<file path="src/rtl/hazard_stall_ctrl_if.sv">
// Handshake bundle between the pipeline datapath and the hazard/stall controller.
// Master is the datapath (drives hazard inputs); slave is the controller (drives enables).
// Counter width follows CNT_W so it must match the controller instance it connects to.
interface hazard_stall_ctrl_if #(
  parameter int CNT_W = 32
);
  logic [31:0]      id_instr;
  logic             ex_memread;
  logic [4:0]       ex_rd;
  logic             ex_redirect;
  logic             imem_ready;
  logic             dmem_busy;
  logic             perf_clr;

  logic             pc_write;
  logic             ifid_write;
  logic             ifid_flush;
  logic             idex_flush;
  logic             pipe_hold;
  logic [CNT_W-1:0] stall_cycles;
  logic [CNT_W-1:0] flush_count;

  modport master (
    output id_instr, ex_memread, ex_rd, ex_redirect, imem_ready, dmem_busy, perf_clr,
    input  pc_write, ifid_write, ifid_flush, idex_flush, pipe_hold, stall_cycles, flush_count
  );

  modport slave (
    input  id_instr, ex_memread, ex_rd, ex_redirect, imem_ready, dmem_busy, perf_clr,
    output pc_write, ifid_write, ifid_flush, idex_flush, pipe_hold, stall_cycles, flush_count
  );
endinterface

</file>
<file path="src/rtl/hazard_stall_ctrl.sv">
// Sequencing controller for PC / IF-ID: load-use bubbles, redirect flush, dmem hold, fetch wait.
// Latency: control outputs are combinational from state + inputs; counters update next edge.
// Backpressure: dmem_busy freezes the back end and the stall counter down-count; no flushes while held.
module hazard_stall_ctrl #(
  parameter int LOAD_STALL_CYCLES = 1,
  parameter int CNT_W             = 32
) (
  input logic               clk,
  input logic               reset,
  hazard_stall_ctrl_if.slave ctrl
);

  localparam logic [6:0] OP_LUI   = 7'b0110111;
  localparam logic [6:0] OP_AUIPC = 7'b0010111;
  localparam logic [6:0] OP_JAL   = 7'b1101111;
  localparam logic [6:0] OP_R     = 7'b0110011;
  localparam logic [6:0] OP_RW    = 7'b0111011;
  localparam logic [6:0] OP_S     = 7'b0100011;
  localparam logic [6:0] OP_B     = 7'b1100011;

  // Bubbles still owed after the first one, which is issued from RUN.
  localparam logic [2:0] CNT_INIT = 3'(LOAD_STALL_CYCLES - 1);

  typedef enum logic {RUN, LU_STALL} state_t;

  state_t           state_q, state_d;
  logic [2:0]       cnt_q, cnt_d;
  logic [CNT_W-1:0] stall_q, stall_d;
  logic [CNT_W-1:0] flush_q, flush_d;

  logic [6:0] opcode;
  logic [4:0] rs1;
  logic [4:0] rs2;
  logic       uses_rs1;
  logic       uses_rs2;
  logic       hazard;

  logic pc_write;
  logic ifid_write;
  logic ifid_flush;
  logic idex_flush;
  logic pipe_hold;
  logic flush_evt;

  // rd, funct3 and funct7/immediate-high fields play no part in hazard detection.
  logic unused_instr_bits;
  assign unused_instr_bits = ^{ctrl.id_instr[31:25], ctrl.id_instr[14:7]};

  assign opcode = ctrl.id_instr[6:0];
  assign rs1    = ctrl.id_instr[19:15];
  assign rs2    = ctrl.id_instr[24:20];

  // Source-register usage by opcode: U-type and JAL read no rs1; only R/R-W/S/B read rs2.
  always_comb begin
    uses_rs1 = 1'b1;
    uses_rs2 = 1'b0;
    case (opcode)
      OP_LUI, OP_AUIPC, OP_JAL: uses_rs1 = 1'b0;
      OP_R, OP_RW, OP_S, OP_B:  uses_rs2 = 1'b1;
      default: ;
    endcase
  end

  // x0 is never a real dependency, so a load targeting x0 cannot cause a stall.
  assign hazard = ctrl.ex_memread && (ctrl.ex_rd != 5'd0) &&
                  ((uses_rs1 && (ctrl.ex_rd == rs1)) || (uses_rs2 && (ctrl.ex_rd == rs2)));

  // Priority decode of pipeline controls and next FSM state; reset forces the safe flush pattern.
  always_comb begin
    pc_write   = 1'b0;
    ifid_write = 1'b0;
    ifid_flush = 1'b0;
    idex_flush = 1'b0;
    pipe_hold  = 1'b0;
    flush_evt  = 1'b0;
    state_d    = state_q;
    cnt_d      = cnt_q;

    if (ctrl.ex_redirect) begin
      // The ID instruction is killed, so any pending or new load-use stall is moot.
      pc_write   = 1'b1;
      ifid_write = 1'b1;
      ifid_flush = 1'b1;
      idex_flush = 1'b1;
      flush_evt  = 1'b1;
      state_d    = RUN;
      cnt_d      = 3'd0;
    end else if (ctrl.dmem_busy) begin
      // Back end frozen: no bubble inserted, stall countdown paused.
      pipe_hold = 1'b1;
    end else if (state_q == LU_STALL) begin
      // Hazard is not re-evaluated here; the same ID instruction is already waiting.
      idex_flush = 1'b1;
      cnt_d      = cnt_q - 3'd1;
      if (cnt_q == 3'd1) begin
        state_d = RUN;
      end
    end else if (hazard) begin
      idex_flush = 1'b1;
      if (LOAD_STALL_CYCLES > 1) begin
        state_d = LU_STALL;
        cnt_d   = CNT_INIT;
      end
    end else if (!ctrl.imem_ready) begin
      // Fetch not back yet: hold PC, let a NOP into IF/ID so ID does not re-issue.
      ifid_write = 1'b1;
      ifid_flush = 1'b1;
    end else begin
      pc_write   = 1'b1;
      ifid_write = 1'b1;
    end

    if (reset) begin
      pc_write   = 1'b0;
      ifid_write = 1'b0;
      ifid_flush = 1'b1;
      idex_flush = 1'b1;
      pipe_hold  = 1'b0;
    end
  end

  // Saturating performance counters; clear wins over a same-cycle increment.
  always_comb begin
    stall_d = stall_q;
    flush_d = flush_q;
    if (ctrl.perf_clr) begin
      stall_d = '0;
      flush_d = '0;
    end else begin
      if (!pc_write && (stall_q != '1)) begin
        stall_d = stall_q + CNT_W'(1);
      end
      if (flush_evt && (flush_q != '1)) begin
        flush_d = flush_q + CNT_W'(1);
      end
    end
  end

  // State, stall countdown and counters; asynchronous reset returns to RUN with everything cleared.
  always_ff @(posedge clk or posedge reset) begin
    if (reset) begin
      state_q <= RUN;
      cnt_q   <= 3'd0;
      stall_q <= '0;
      flush_q <= '0;
    end else begin
      state_q <= state_d;
      cnt_q   <= cnt_d;
      stall_q <= stall_d;
      flush_q <= flush_d;
    end
  end

  assign ctrl.pc_write     = pc_write;
  assign ctrl.ifid_write   = ifid_write;
  assign ctrl.ifid_flush   = ifid_flush;
  assign ctrl.idex_flush   = idex_flush;
  assign ctrl.pipe_hold    = pipe_hold;
  assign ctrl.stall_cycles = stall_q;
  assign ctrl.flush_count  = flush_q;

endmodule

</file>
<file path="src/flat_wrapper.sv">
// flat-port wrapper written by rule: the top's interface ports become plain ports
module hazard_stall_ctrl_flat 
#(
  parameter int LOAD_STALL_CYCLES = 1,
  parameter int CNT_W             = 32
)
  (clk, reset, ctrl_id_instr, ctrl_ex_memread, ctrl_ex_rd, ctrl_ex_redirect, ctrl_imem_ready, ctrl_dmem_busy, ctrl_perf_clr, ctrl_pc_write, ctrl_ifid_write, ctrl_ifid_flush, ctrl_idex_flush, ctrl_pipe_hold, ctrl_stall_cycles, ctrl_flush_count);
  hazard_stall_ctrl_if #(.CNT_W(CNT_W)) ctrl_i ();
  input logic clk;
  input logic reset;
  input wire logic [$bits(ctrl_i.id_instr)-1:0] ctrl_id_instr;
  input wire logic [$bits(ctrl_i.ex_memread)-1:0] ctrl_ex_memread;
  input wire logic [$bits(ctrl_i.ex_rd)-1:0] ctrl_ex_rd;
  input wire logic [$bits(ctrl_i.ex_redirect)-1:0] ctrl_ex_redirect;
  input wire logic [$bits(ctrl_i.imem_ready)-1:0] ctrl_imem_ready;
  input wire logic [$bits(ctrl_i.dmem_busy)-1:0] ctrl_dmem_busy;
  input wire logic [$bits(ctrl_i.perf_clr)-1:0] ctrl_perf_clr;
  output wire logic [$bits(ctrl_i.pc_write)-1:0] ctrl_pc_write;
  output wire logic [$bits(ctrl_i.ifid_write)-1:0] ctrl_ifid_write;
  output wire logic [$bits(ctrl_i.ifid_flush)-1:0] ctrl_ifid_flush;
  output wire logic [$bits(ctrl_i.idex_flush)-1:0] ctrl_idex_flush;
  output wire logic [$bits(ctrl_i.pipe_hold)-1:0] ctrl_pipe_hold;
  output wire logic [$bits(ctrl_i.stall_cycles)-1:0] ctrl_stall_cycles;
  output wire logic [$bits(ctrl_i.flush_count)-1:0] ctrl_flush_count;
  assign ctrl_i.id_instr = ctrl_id_instr;
  assign ctrl_i.ex_memread = ctrl_ex_memread;
  assign ctrl_i.ex_rd = ctrl_ex_rd;
  assign ctrl_i.ex_redirect = ctrl_ex_redirect;
  assign ctrl_i.imem_ready = ctrl_imem_ready;
  assign ctrl_i.dmem_busy = ctrl_dmem_busy;
  assign ctrl_i.perf_clr = ctrl_perf_clr;
  assign ctrl_pc_write = ctrl_i.pc_write;
  assign ctrl_ifid_write = ctrl_i.ifid_write;
  assign ctrl_ifid_flush = ctrl_i.ifid_flush;
  assign ctrl_idex_flush = ctrl_i.idex_flush;
  assign ctrl_pipe_hold = ctrl_i.pipe_hold;
  assign ctrl_stall_cycles = ctrl_i.stall_cycles;
  assign ctrl_flush_count = ctrl_i.flush_count;
  hazard_stall_ctrl #(.LOAD_STALL_CYCLES(LOAD_STALL_CYCLES), .CNT_W(CNT_W)) u_core (.clk(clk), .reset(reset), .ctrl(ctrl_i));
endmodule
</file>
<file path="config.mk">
export PLATFORM = ihp-sg13g2
export DESIGN_NAME = hazard_stall_ctrl_flat
export DESIGN_NICKNAME = d
export VERILOG_FILES = /design/src/rtl/hazard_stall_ctrl_if.sv /design/src/rtl/hazard_stall_ctrl.sv /design/src/flat_wrapper.sv
export SDC_FILE = /design/constraint.sdc
export NUM_CORES = 1
export LEC_CHECK = 0
export ABC_CLOCK_PERIOD_IN_PS = 6350
export BUFFER_PORTS_ARGS = -buffer_cell sg13g2_buf_2
export CAP_MARGIN = 20
export CORE_ASPECT_RATIO = 0.6
export CORE_MARGIN = 18
export CORE_UTILIZATION = 59
export DETAILED_ROUTE_END_ITERATION = 10
export PLACE_DENSITY = 0.88
export REMOVE_ABC_BUFFERS = 1
export SYNTH_ARGS = -nofsm -noshare
export SYNTH_HDL_FRONTEND = slang
export SYNTH_SLANG_ARGS = --single-unit
</file>
<file path="constraint.sdc">
create_clock -name clk -period 6.35 [get_ports clk]
set_input_delay 0.9525 -clock clk [delete_from_list [all_inputs] [get_ports clk]]
set_output_delay 0.9525 -clock clk [all_outputs]
set_load 0.005 [all_outputs]
</file>
Word level (Yosys, flattened, before mapping). Index checks and enable logic that the tools add are counted.

Output and inout bits: 69. Logic and storage cells: 74. Input port bits: 44. Register bits after elaboration: 68.

$add $sub $neg: 3. Mux-type cells: 39. Equal/unequal tests: 13. Reductions and logical operators: 15.

Operator list (count): 32-bit two-way mux (4); 32-bit by 1-bit adder with 32-bit output (second input constant) (2); 32-bit != test (second input constant) (2); 1-bit two-way mux (32); 7-bit by 6-bit equality test with 1-bit output (second input constant) (4); 7-bit equality test (second input constant) (2); 5-bit equality test (2); 3-bit two-way mux (3); 7-bit by 5-bit equality test with 1-bit output (second input constant) (1); 1-bit logical AND (6); 2-bit nonzero test (3); 5-bit nonzero test (1); 4-bit OR reduction (1); 3-bit by 1-bit equality test with 1-bit output (second input constant) (1); 3-bit OR reduction (1); 3-bit by 1-bit subtractor with 3-bit output (second input constant) (1); 2-bit != test (second input constant) (1); 2-bit AND reduction (1); 1-bit logical NOT (1); 1-bit logical OR (1).

Longest topological paths before layout. Gate-level depths: netlist (run 1).

Word-level depth: 15. Gate-level depth with buffers: 10. Depth with buffers taken out: 7.

Worst setup path before layout (run 1). Ideal clock, no wire load.

Path type: input to output. Start point: input port reset. End point: output port ctrl_pc_write. Setup slack: 3193 ps. Cell stages on the path: 2. Arrival: 2205 ps. Buffers on the path: 0. Required time: 5398 ps. Path through: inv_1 > and2_1.

Longest elaborated chain between the ends: 1.

RTL lines: start: declaration (line flat_wrapper.sv:10) `input logic reset;`; 1-bit two-way mux (line hazard_stall_ctrl.sv:113) `if (reset) begin`; end: declaration (line flat_wrapper.sv:18) `output wire logic [$bits(ctrl_i.pc_write)-1:0] ctrl_pc_write;`.

Every way passes these cells.

Worst setup path in the final report (run 1).
Start point: input port ctrl_ex_rd[3]. End point: output port ctrl_pc_write.

Longest elaborated chain between the ends: 9. Elaborated cells between the ends (all ways): 13. Those cells by class: eq/ne (2); mux (5); reduce/logical (6).

RTL lines: start: declaration (line flat_wrapper.sv:13) `input wire logic [$bits(ctrl_i.ex_rd)-1:0] ctrl_ex_rd;`; 5-bit equality test (line hazard_stall_ctrl.sv:66) `((uses_rs1 && (ctrl.ex_rd == rs1)) || (uses_rs2 && (ctrl.ex_rd == rs2)));`; 1-bit logical AND (line hazard_stall_ctrl.sv:66); 1-bit logical OR (line hazard_stall_ctrl.sv:66); 1-bit logical AND * (line hazard_stall_ctrl.sv:65) `assign hazard = ctrl.ex_memread && (ctrl.ex_rd != 5'd0) &&`; 1-bit two-way mux * (line hazard_stall_ctrl.sv:98) `end else if (hazard) begin`; 1-bit two-way mux * (line hazard_stall_ctrl.sv:91) `end else if (state_q == LU_STALL) begin`; 1-bit two-way mux * (line hazard_stall_ctrl.sv:88) `end else if (ctrl.dmem_busy) begin`; 1-bit two-way mux * (line hazard_stall_ctrl.sv:79) `if (ctrl.ex_redirect) begin`; 1-bit two-way mux * (line hazard_stall_ctrl.sv:113).

Every way passes the cells marked *; elsewhere a longest branch is shown, timed or not.

==> flow_summary.json, run 1 <==
{
  "htree_levels": 4,
  "violations": "fanout limit",
  "max_freq_mhz": 330,
  "final-hold-violation-count": 0,
  "cp_num_cells": 9,
  "diodes": 0,
  "drc": 0,
  "ys_seq_elements": 68,
  "wl_metal4_um": 547,
  "rsz0062_at_grt": "false",
  "cpMaxStageDelayCell": "or4_1",
  "grt_use_total_pct": 9.17,
  "status": "complete, but fails checks",
  "routed.top_layer": "Metal4",
  "post-route-period-util_pct": 47.7,
  "yosys.area.top_type": "dfrbpq_1",
  "initial_core_util_pct": 61.0,
  "worstSetupPathType": "in -> out",
  "min_path_cells": 2,
  "cp_num_buf_inv": 2,
  "grt_max_degree": 17,
  "p_leak_nw": 254,
  "rr_endpoint": "u_core.ctrl.stall_cycles[10]",
  "grt_overflow": 0,
  "avgSynthCellArea_um2": 16.2,
  "drv_cap": 0,
  "worstPathRequired_ps": 5400,
  "core_um2": 11900,
  "wl_metal2_um": 7910,
  "totalPowerFinal_mw": 1.16,
  "mostFrequentLayoutCells": "buf_2, dfrbpq_1, nor2_1",
  "clk_latency_ps": 290,
  "route.vias.total": 3563,
  "mostFrequentLayoutCell": "buf_2",
  "grt_pass1_vias": 3461,
  "detail_route.iter0.violations": 230,
  "nNetsFinal": 615,
  "antenna_found_initial": 0,
  "yosysUniqueCellTypes": 35,
  "cts_hold_buf": 0,
  "gp_congestion": 0.513,
  "dr.pass1.iters": 5,
  "slew_viol_final": 0,
  "critical-path-top-delay-family": "simple AND/OR/NAND/NOR gates",
  "fin_hold_ws_ps": 318,
  "grt_first_pass_wirelength_um": 22900,
  "tightest_slew_ps": 515,
  "io_buffers": 97,
  "ctsResizeCount": 0,
  "n_fill_cell": 501,
  "vias_per_cell": 6.13,
  "worstReg2RegStart": "u_core.ctrl.stall_cycles[1]",
  "critical-path-max-stage-delay_ps": 200,
  "tap_cells": 0,
  "wl_metal3_um": 6160,
  "ctsRootBufferMaster": "buf_8",
  "ios": 113,
  "cts_sinks": 68,
  "period_minus_slack_ps": 3030,
  "die_y_um": 122,
  "setup_violations": 0,
  "fp.dieArea_um2": 21800,
  "startpoint": "ctrl_ex_rd[3]",
  "die_x_um": 179,
  "clkTransAtPathRegs_ps": 30,
  "worst_ep_arrival_time_ps": 2080,
  "cts_tree": "built",
  "row_count": 22,
  "ant_nets": 0,
  "clk_path_buf_depth": 2,
  "hp-class": "reg -> reg",
  "skew_ps": 7.20,
  "cts_made_buffers": 17,
  "ys_top_cells_by_area": "dfrbpq_1, nor2_1, xnor2_1",
  "finalSetupTns_ps": 0,
  "syn_to_final_growth_pct": 22.1,
  "yosysTopAreaCellShare_pct": 46.0,
  "syn-instance-count": 447,
  "finalWirelength_um": 14600,
  "r2r_slack_ps": 3910,
  "crit_chain": "buf_2, or4_1, o21ai_1, nor4_1, a21oi_1, nand2b_1, o21ai_1, and2_1, buf_2",
  "synth_area_um2": 7240,
  "r2r_cells": 11,
  "drive_above_1_share_pct": 22.4,
  "endpoint_kind": "primary output",
  "wire_per_inst_um": 25.2,
  "postCtsSetupRepairBufs": 0,
  "crit_end": "ctrl_pc_write",
  "power.density_nw_per_um2": 132,
  "yosysWarnings": 1,
  "hpwl_um": 11300,
  "ys_seq_area_share_pct": 46.0,
  "cp-start-kind": "primary input",
  "slew_headroom_pct": 79.5,
  "vdd_drop_max_mv": 1.42,
  "drv_fanout": 1,
  "crit_path_max_fanout": 3
}
==> worst min-delay path, stage by stage (launching register included) <==
cell	delay, ps
dfrbpq_1	170
inv_1	60
nor3_1	50
==> cells by family (layout without fill, tap and decap cells) <==
family | after synthesis | after routing | synth area share, %
AOI/OAI and AO/OA | 51 | 51 | 6.80
buffers and inverters | 48 | 182 | 6.29
xor gates and xnor gates | 37 | 37 | 7.42
DFF | 68 | 68 | 46.0
and+or+nand+nor | 232 | 232 | 30.7
muxes | 11 | 11 | 2.76
==> area by class of cell <==
class	count	area, um^2	area share (%)
multi-input combinational	331	3450	39.0
sequential	68	3330	37.7
timing repair buffer	129	1110	12.6
clock buffer	17	749	8.48
inverter	24	131	1.48
clock inverter	12	65.3	0.739
==> worst min path at each step <==
stage | start | endpoint
2_1_floorplan | u_core.state_q | u_core.state_q
3_3_place_gp | u_core.state_q | u_core.state_q
3_5_place_dp | u_core.state_q | u_core.state_q
4_1_cts | u_core.state_q | u_core.state_q
5_1_grt | u_core.state_q | u_core.state_q
6_report | u_core.state_q | u_core.state_q
==> synthesized netlist by cell type <==
cell type,instances
a21oi_1,16
nor3_1,12
nand4_1,16
or3_2,1
or2_1,3
nor4_2,2
nor2_1,59
xnor2_1,24
a21o_1,2
nor2b_1,23
buf_1,15
nand3_1,22
and4_1,8
a221oi_1,2
or3_1,7
buf_4,2
nor3_2,9
or4_1,11
buf_8,6
nand2_1,35
inv_1,24
nor4_1,4
nand3b_1,2
nand2b_1,4
and2_1,8
and3_1,4
or2_2,1
dfrbpq_1,68
a21o_2,1
buf_16,1
o21ai_1,29
mux2_1,11
nand2_2,1
xor2_1,13
a21oi_2,1
==> sequential cells by signal, indices dropped and copies added (netlist names) <==
name,flops
u_core.ctrl.stall_cycles,32
u_core.ctrl.flush_count,32
u_core.cnt_q,3
u_core.state_q,1
==> routing by layer <==
layer   vias up  global-route usage [%]
Metal5        -                       0
Metal4        0                  0.0215
Metal3      130                    13.4
Metal2     1596                    24.7
Metal1     1837                       -
==> report_power, final <==
group / total (mW) / internal (mW) / switching (mW)
Combinational: 0.0444 / 0.0171 / 0.0272
Clock: 0.533 / 0.382 / 0.151
Sequential: 0.586 / 0.583 / 0.00226
==> through the flow <==
step	setup WS (ps)	utilization, %	std cells	cell area (um^2)
6_report	3320	74.5	581	8840
5_1_grt	3210	74.5	581	8840
3_5_place_dp	3350	67.7	552	8020
4_1_cts	3340	74.5	581	8840
2_1_floorplan	3190	-	423	6910
3_3_place_gp	3370	67.7	552	8020
No activity file was read; power rests on OpenSTA's default activity.
==> run 2, diff against run 1 <==
--- a/config.mk
+++ b/config.mk
@@ -5,14 +5,15 @@
 export SDC_FILE = /design/constraint.sdc
 export NUM_CORES = 1
 export LEC_CHECK = 0
-export ABC_CLOCK_PERIOD_IN_PS = 6350
+export ABC_AREA = 1
+export ABC_CLOCK_PERIOD_IN_PS = 2700
 export BUFFER_PORTS_ARGS = -buffer_cell sg13g2_buf_2
 export CAP_MARGIN = 20
 export CORE_ASPECT_RATIO = 0.6
 export CORE_MARGIN = 18
-export CORE_UTILIZATION = 59
+export CORE_UTILIZATION = 50
 export DETAILED_ROUTE_END_ITERATION = 10
-export PLACE_DENSITY = 0.88
+export PLACE_DENSITY = 0.79
 export REMOVE_ABC_BUFFERS = 1
 export SYNTH_ARGS = -nofsm -noshare
 export SYNTH_HDL_FRONTEND = slang
==> constraint.sdc (replaced) <==
create_clock -name clk -period 2.7 [get_ports clk]
set_input_delay 0.405 -clock clk [delete_from_list [all_inputs] [get_ports clk]]
set_output_delay 0.405 -clock clk [all_outputs]
set_load 0.005 [all_outputs]
==> run 2 against run 1 <==
  * The flow finishes with violations (fanout limit, setup timing)
  * Register-to-register slack lost 4000 ps
  * Combinational power rose to 4.0 times the previous value
  * Worst hold slack worse by 29 ps
  * Flip-flop and latch count unchanged
  * Non-clock buffer count increased by 73
  * Die area grew 17%
  * Final area up 18%
  * Synthesized area grew 4.0%
  * Global-route usage barely moved
  * Sequential power grew 140%
  * Critical path depth grew 12
  * Critical endpoint is now u_core.ctrl.flush_count[22]
  * Largest cell class unchanged
  * Largest power group unchanged
==> flow_summary.json, run 2 <==
{
  "status": "complete, but fails checks",
  "violations": "fanout limit, setup timing",
  "cts_tree": "built",
  "synth_most_common_cell": "nand2_1",
  "endpoint_kind": "register",
  "gp_congestion": 0.499,
  "skew_ps": 4.48,
  "io_buffers": 97,
  "clkTransAtPathRegs_ps": 30,
  "max_freq_mhz": 362,
  "grt_use_total_pct": 9.18,
  "die_x_um": 194,
  "wl_metal3_um": 7850,
  "critical-path-top-delay-family": "simple AND/OR/NAND/NOR gates",
  "vias_per_cell": 5.87,
  "ant_nets": 0,
  "grt_pass1_vias": 4379,
  "cp_num_buf_inv": 5,
  "n_fill_cell": 675,
  "mostFrequentLayoutCell": "buf_2",
  "ys_top_cells_by_count": "nand2_1, inv_1, dfrbpq_1",
  "core_um2": 14300,
  "drc": 0,
  "tightest_slew_ps": 246,
  "dp_cells": 701,
  "placed_cell_area_um2": 8690,
  "yosys.area.top_type": "dfrbpq_1",
  "nNetsFinal": 801,
  "drv_cap": 0,
  "ys_seq_area_share_pct": 44.3,
  "cpMaxStageDelayCell": "nand4_1",
  "period_minus_slack_ps": 2760,
  "crit_chain": "nand2_2, nor3_2, nand4_1, nor3_2, nand4_1, buf_2, nor3_2, nand4_1, buf_2, nor3_2, nand4_1, nor3_2, nand4_1, nor3_2, nand4_1, nand2_2, buf_8, buf_1, buf_1, nand3_1, nand2_1",
  "avgSynthCellArea_um2": 13.4,
  "antenna_found_initial": 0,
  "totalPowerFinal_mw": 2.82,
  "drive_above_1_share_pct": 28.4,
  "design_area_um2": 10400,
  "cts_sinks": 68,
  "vdd_drop_max_mv": 10.3,
  "synth_area_um2": 7520,
  "initial_core_util_pct": 52.5,
  "ys_top_cells_by_area": "dfrbpq_1, nand2_1, nand3_1",
  "ys_seq_elements": 68,
  "grt_max_degree": 17,
  "wl_metal2_um": 10200,
  "drv_fanout": 1,
  "finalWirelength_um": 18700,
  "die_y_um": 131,
  "worst_ep_arrival_time_ps": 2930,
  "hpwl_um": 13800,
  "worstSetupPathType": "reg -> reg",
  "grt_overflow": 0,
  "rsz0062_at_grt": "true",
  "row_count": 24,
  "critical-path-max-stage-delay_ps": 210,
  "final_core_util_pct": 72.5,
  "ctsRootBufferMaster": "buf_8",
  "setup_violations": 26,
  "tap_cells": 0,
  "dr.pass1.iters": 4,
  "fin_cells": 767,
  "route.vias.total": 4504,
  "mostFrequentLayoutCells": "buf_2, buf_1, inv_1",
  "syn_to_final_growth_pct": 38.1,
  "power.density_nw_per_um2": 272,
  "synth_ff_type": "dfrbpq_1",
  "fin_hold_ws_ps": 289,
  "yosysTopAreaCellShare_pct": 44.3,
  "setup_slack_ps": -62.8,
  "clk_path_buf_depth": 2,
  "syn-instance-count": 563,
  "htree_levels": 4,
  "ios": 113,
  "hp-class": "reg -> reg",
  "finalSetupTns_ps": -650,
  "crit_path_max_fanout": 7,
  "worstPathRequired_ps": 2870,
  "final-hold-violation-count": 0,
  "post-route-period-util_pct": 102,
  "detail_route.iter0.violations": 328,
  "diodes": 0,
  "yosysWarnings": 1,
  "wl_metal4_um": 727,
  "pre_cts_ws_ps": -194,
  "slew_headroom_pct": 90.2,
  "yosysUniqueCellTypes": 23,
  "wire_per_inst_um": 24.4,
  "cts_made_buffers": 17,
  "clk_latency_ps": 290,
  "p_leak_nw": 322,
  "fp.dieArea_um2": 25500,
  "cp-start-kind": "register",
  "slew_viol_final": 0,
  "grt_first_pass_wirelength_um": 27600
}
## run 2: cell types whose count changed after synthesis, moves of 11 or more
| cell | before | now |
|---|---|---|
| or4_1 | 11 | 0 |
| mux2_1 | 11 | 0 |
| nand2_1 | 35 | 119 |
| o21ai_1 | 29 | 9 |
| inv_1 | 24 | 71 |
| nor2b_1 | 23 | 6 |
| nand4_1 | 16 | 30 |
| nor3_1 | 12 | 40 |
| nand3_1 | 22 | 66 |
## run 2: report_power, final
| group | switching (mW) | total, mW | internal (mW) |
|---|---|---|---|
| registers | 0.00460 | 1.38 | 1.38 |
| logic | 0.0997 | 0.177 | 0.0769 |
| clock network | 0.369 | 1.27 | 0.898 |
## run 2: per-layer routing
| layer | share of wire (%) | global-route usage (%) | up-vias |
|---|---|---|---|
| Metal4 | 3.9 | 0.206 | 0 |
| Metal3 | 42 | 14.7 | 148 |
| Metal2 | 54 | 22.5 | 2065 |
| Metal5 | 0 | 0 | - |
| Metal1 | - | - | 2291 |
## run 2: what timing repair did
| action | in CTS | in global routing |
|---|---|---|
| gates resized for setup | 3 | 98 |
| setup endpoints to repair | 55 | 64 |
| pin swaps | 0 | 22 |
| setup buffers | 6 | 31 |
| hold buffers | 0 | 0 |
## run 2: final timing paths
| kind | startpoint | end | slack (ps) | cells after the start |
|---|---|---|---|---|
| max in group asynchronous | reset | u_core.ctrl.stall_cycles[24] | 1550 | 5 |
| min | u_core.cnt_q[2] | u_core.cnt_q[2] | 290 | 1 |
| max | u_core.ctrl.flush_count[0] | u_core.ctrl.flush_count[22] | -60 | 21 |
| max reg2reg | u_core.ctrl.flush_count[0] | u_core.ctrl.flush_count[22] | -60 | 21 |
| min reg2reg | u_core.cnt_q[2] | u_core.cnt_q[2] | 290 | 1 |
| min in group asynchronous | reset | u_core.state_q | 390 | 2 |
## run 2: final cells by class
class                   count  area, um^2  area share, %
clock inverters            12        65.3          0.629
multi-input cells         397        3800           36.5
flip-flops and latches     68        3340           32.2
repair buffers            202        2040           19.7
inverters                  71         394           3.79
clock buffers              17         749           7.21
## run 2: kinds of logic after synthesis
kind of cell | after synthesis | share of synthesized area [%]
AOI/OAI and AO/OA | 34 | 4.15
and+or+nand+nor | 341 | 39.1
DFF | 68 | 44.3
buffers and inverters | 98 | 8.27
xor gates and xnor gates | 22 | 4.24
==> run 3, diff against run 2 <==
--- a/config.mk
+++ b/config.mk
@@ -6,14 +6,15 @@
 export NUM_CORES = 1
 export LEC_CHECK = 0
 export ABC_AREA = 1
-export ABC_CLOCK_PERIOD_IN_PS = 2700
 export BUFFER_PORTS_ARGS = -buffer_cell sg13g2_buf_2
 export CAP_MARGIN = 20
+export CELL_PAD_IN_SITES_DETAIL_PLACEMENT = 2
+export CELL_PAD_IN_SITES_GLOBAL_PLACEMENT = 2
 export CORE_ASPECT_RATIO = 0.6
 export CORE_MARGIN = 18
-export CORE_UTILIZATION = 50
+export CORE_UTILIZATION = 30
 export DETAILED_ROUTE_END_ITERATION = 10
-export PLACE_DENSITY = 0.79
+export PLACE_DENSITY_LB_ADDON = 0.1
 export REMOVE_ABC_BUFFERS = 1
 export SYNTH_ARGS = -nofsm -noshare
 export SYNTH_HDL_FRONTEND = slang
==> constraint.sdc (replaced) <==
create_clock -name clk -period 2.7 [get_ports clk]
set_input_delay 0.405 -clock clk [delete_from_list [all_inputs] [get_ports clk]]
set_output_delay 0.405 -clock clk [all_outputs]
set_load 0.02 [all_outputs]
==> run 3 against run 2 <==
  * The run still ends with fanout limit, setup timing unresolved
  * Worst setup slack got worse by 400 ps
  * Sequential power about the same
  * Global-route usage is 0.54 points lower
  * Count of clock-buffer cells in the layout unchanged
  * Cell count increased by 19%
  * Clock power rose by 3%
  * Fmax fell by 13%
  * Die area is 50% higher
  * Final area is 14% higher
  * Total power grew 4.1%
  * Highest routed layer unchanged
==> flow_summary.json, run 3 (synthesis results as in run 2) <==
{
  "fin_hold_ws_ps": 293,
  "route.vias.total": 5266,
  "fp.dieArea_um2": 38200,
  "design_area_um2": 11800,
  "ios": 113,
  "skew_ps": 6.21,
  "routed.top_layer": "Metal4",
  "htree_levels": 4,
  "grt_pass1_vias": 5425,
  "wl_metal3_um": 11700,
  "p_leak_nw": 860,
  "ant_nets": 0,
  "max_freq_mhz": 316,
  "crit_path_max_fanout": 2,
  "diodes": 0,
  "cts_made_buffers": 17,
  "final_core_util_pct": 47.8,
  "finalWirelength_um": 29100,
  "grt_overflow": 0,
  "ctsRootBufferMaster": "buf_8",
  "violations": "fanout limit, setup timing",
  "cpMaxStageDelayCell": "dfrbpq_2",
  "row_count": 32,
  "hp-class": "reg -> reg",
  "totalPowerFinal_mw": 2.94,
  "r2r_slack_ps": -460,
  "worstPathRequired_ps": 2880,
  "cts_sinks": 68,
  "fin_cells": 914,
  "core_um2": 24700,
  "worstSetupPathType": "reg -> reg",
  "drv_fanout": 1,
  "die_x_um": 240,
  "die_y_um": 159,
  "mostFrequentLayoutCell": "buf_1",
  "r2r_cells": 40,
  "final-hold-violation-count": 0,
  "drv_cap": 0,
  "grt_first_pass_wirelength_um": 38300,
  "power.density_nw_per_um2": 249,
  "dp_cells": 725,
  "n_fill_cell": 1687,
  "post-route-period-util_pct": 117,
  "gp_congestion": 0.499,
  "drive_above_1_share_pct": 29.4,
  "regArea_um2": 3340,
  "rr_endpoint": "u_core.ctrl.flush_count[3]",
  "period_minus_slack_ps": 3160,
  "placed_cell_area_um2": 8890,
  "finalSetupTns_ps": -17830,
  "hpwl_um": 16700,
  "clkTransAtPathRegs_ps": 30,
  "cp-start-kind": "register",
  "syn_to_final_growth_pct": 56.8,
  "vdd_drop_max_mv": 5.40,
  "wl_metal4_um": 796,
  "cts_tree": "built",
  "tightest_slew_ps": 278,
  "rsz0062_at_grt": "true",
  "crit_end": "u_core.ctrl.flush_count[3]",
  "clk_latency_ps": 300,
  "detail_route.iter0.violations": 341,
  "wire_per_inst_um": 31.9,
  "startpoint": "u_core.ctrl.flush_count[1]",
  "vias_per_cell": 5.76,
  "status": "complete, but fails checks",
  "critical-path-max-stage-delay_ps": 190,
  "nNetsFinal": 948,
  "drc": 0,
  "pre_cts_ws_ps": -138,
  "clk_path_buf_depth": 2,
  "setup_violations": 64,
  "tap_cells": 0,
  "grt_max_degree": 17,
  "multi_input_area_um2": 3910,
  "dr.pass1.iters": 5,
  "io_buffers": 97,
  "slew_headroom_pct": 88.9,
  "worstReg2RegStart": "u_core.ctrl.flush_count[1]",
  "grt_use_total_pct": 8.64,
  "crit_top_cell": "buf_1",
  "slew_viol_final": 0,
  "initial_core_util_pct": 30.5,
  "endpoint_kind": "register",
  "wl_metal2_um": 16700,
  "antenna_found_initial": 0,
  "worst_ep_arrival_time_ps": 3340,
  "mostFrequentLayoutCells": "buf_1, buf_2, inv_1",
  "setup_slack_ps": -463
}
-- run 3: worst min-delay path by stage --
stage	cells after the start	slack, ps	start	end
5_1_grt	1	310	u_core.cnt_q[2]	u_core.cnt_q[2]
3_5_place_dp	1	290	u_core.cnt_q[2]	u_core.cnt_q[2]
3_3_place_gp	1	280	u_core.cnt_q[2]	u_core.cnt_q[2]
6_report	1	290	u_core.cnt_q[2]	u_core.cnt_q[2]
4_1_cts	2	300	u_core.ctrl.stall_cycles[16]	u_core.ctrl.stall_cycles[16]
2_1_floorplan	1	260	u_core.cnt_q[2]	u_core.cnt_q[2]
-- run 3: report_power, final --
group / total [mW] / internal [mW] / switching, mW
Clock: 1.31 / 0.899 / 0.408
Combinational: 0.251 / 0.114 / 0.137
Sequential: 1.38 / 1.38 / 0.00464
-- run 3: worst max-delay path: cells and delay by family, from the launching register on --
family                 cells  cell delay [ps]
buffers and inverters     34             2420
DFF                        1              190
and+or+nand+nor            6              430
-- run 3: layout make-up --
type / count / share of cell area, %
sequential: 68 / 28.3
clock buffer: 17 / 6.35
clock inverter: 12 / 0.554
timing repair buffer: 349 / 28.3
inverter: 71 / 3.37
multi-input combinational: 397 / 33.1
-- run 3: timing repair --
item	in CTS	in global routing
setup buffers	124	53
pin swaps	8	31
endpoints found under the setup margin	61	64
hold buffers	0	0
gates resized for setup	44	114
-- run 3: layer usage --
layer / up-vias / global-route usage [%]
Metal1: 2583 / -
Metal2: 2574 / 21.8
Metal3: 109 / 13.6
Metal4: 0 / 0
Metal5: - / 0
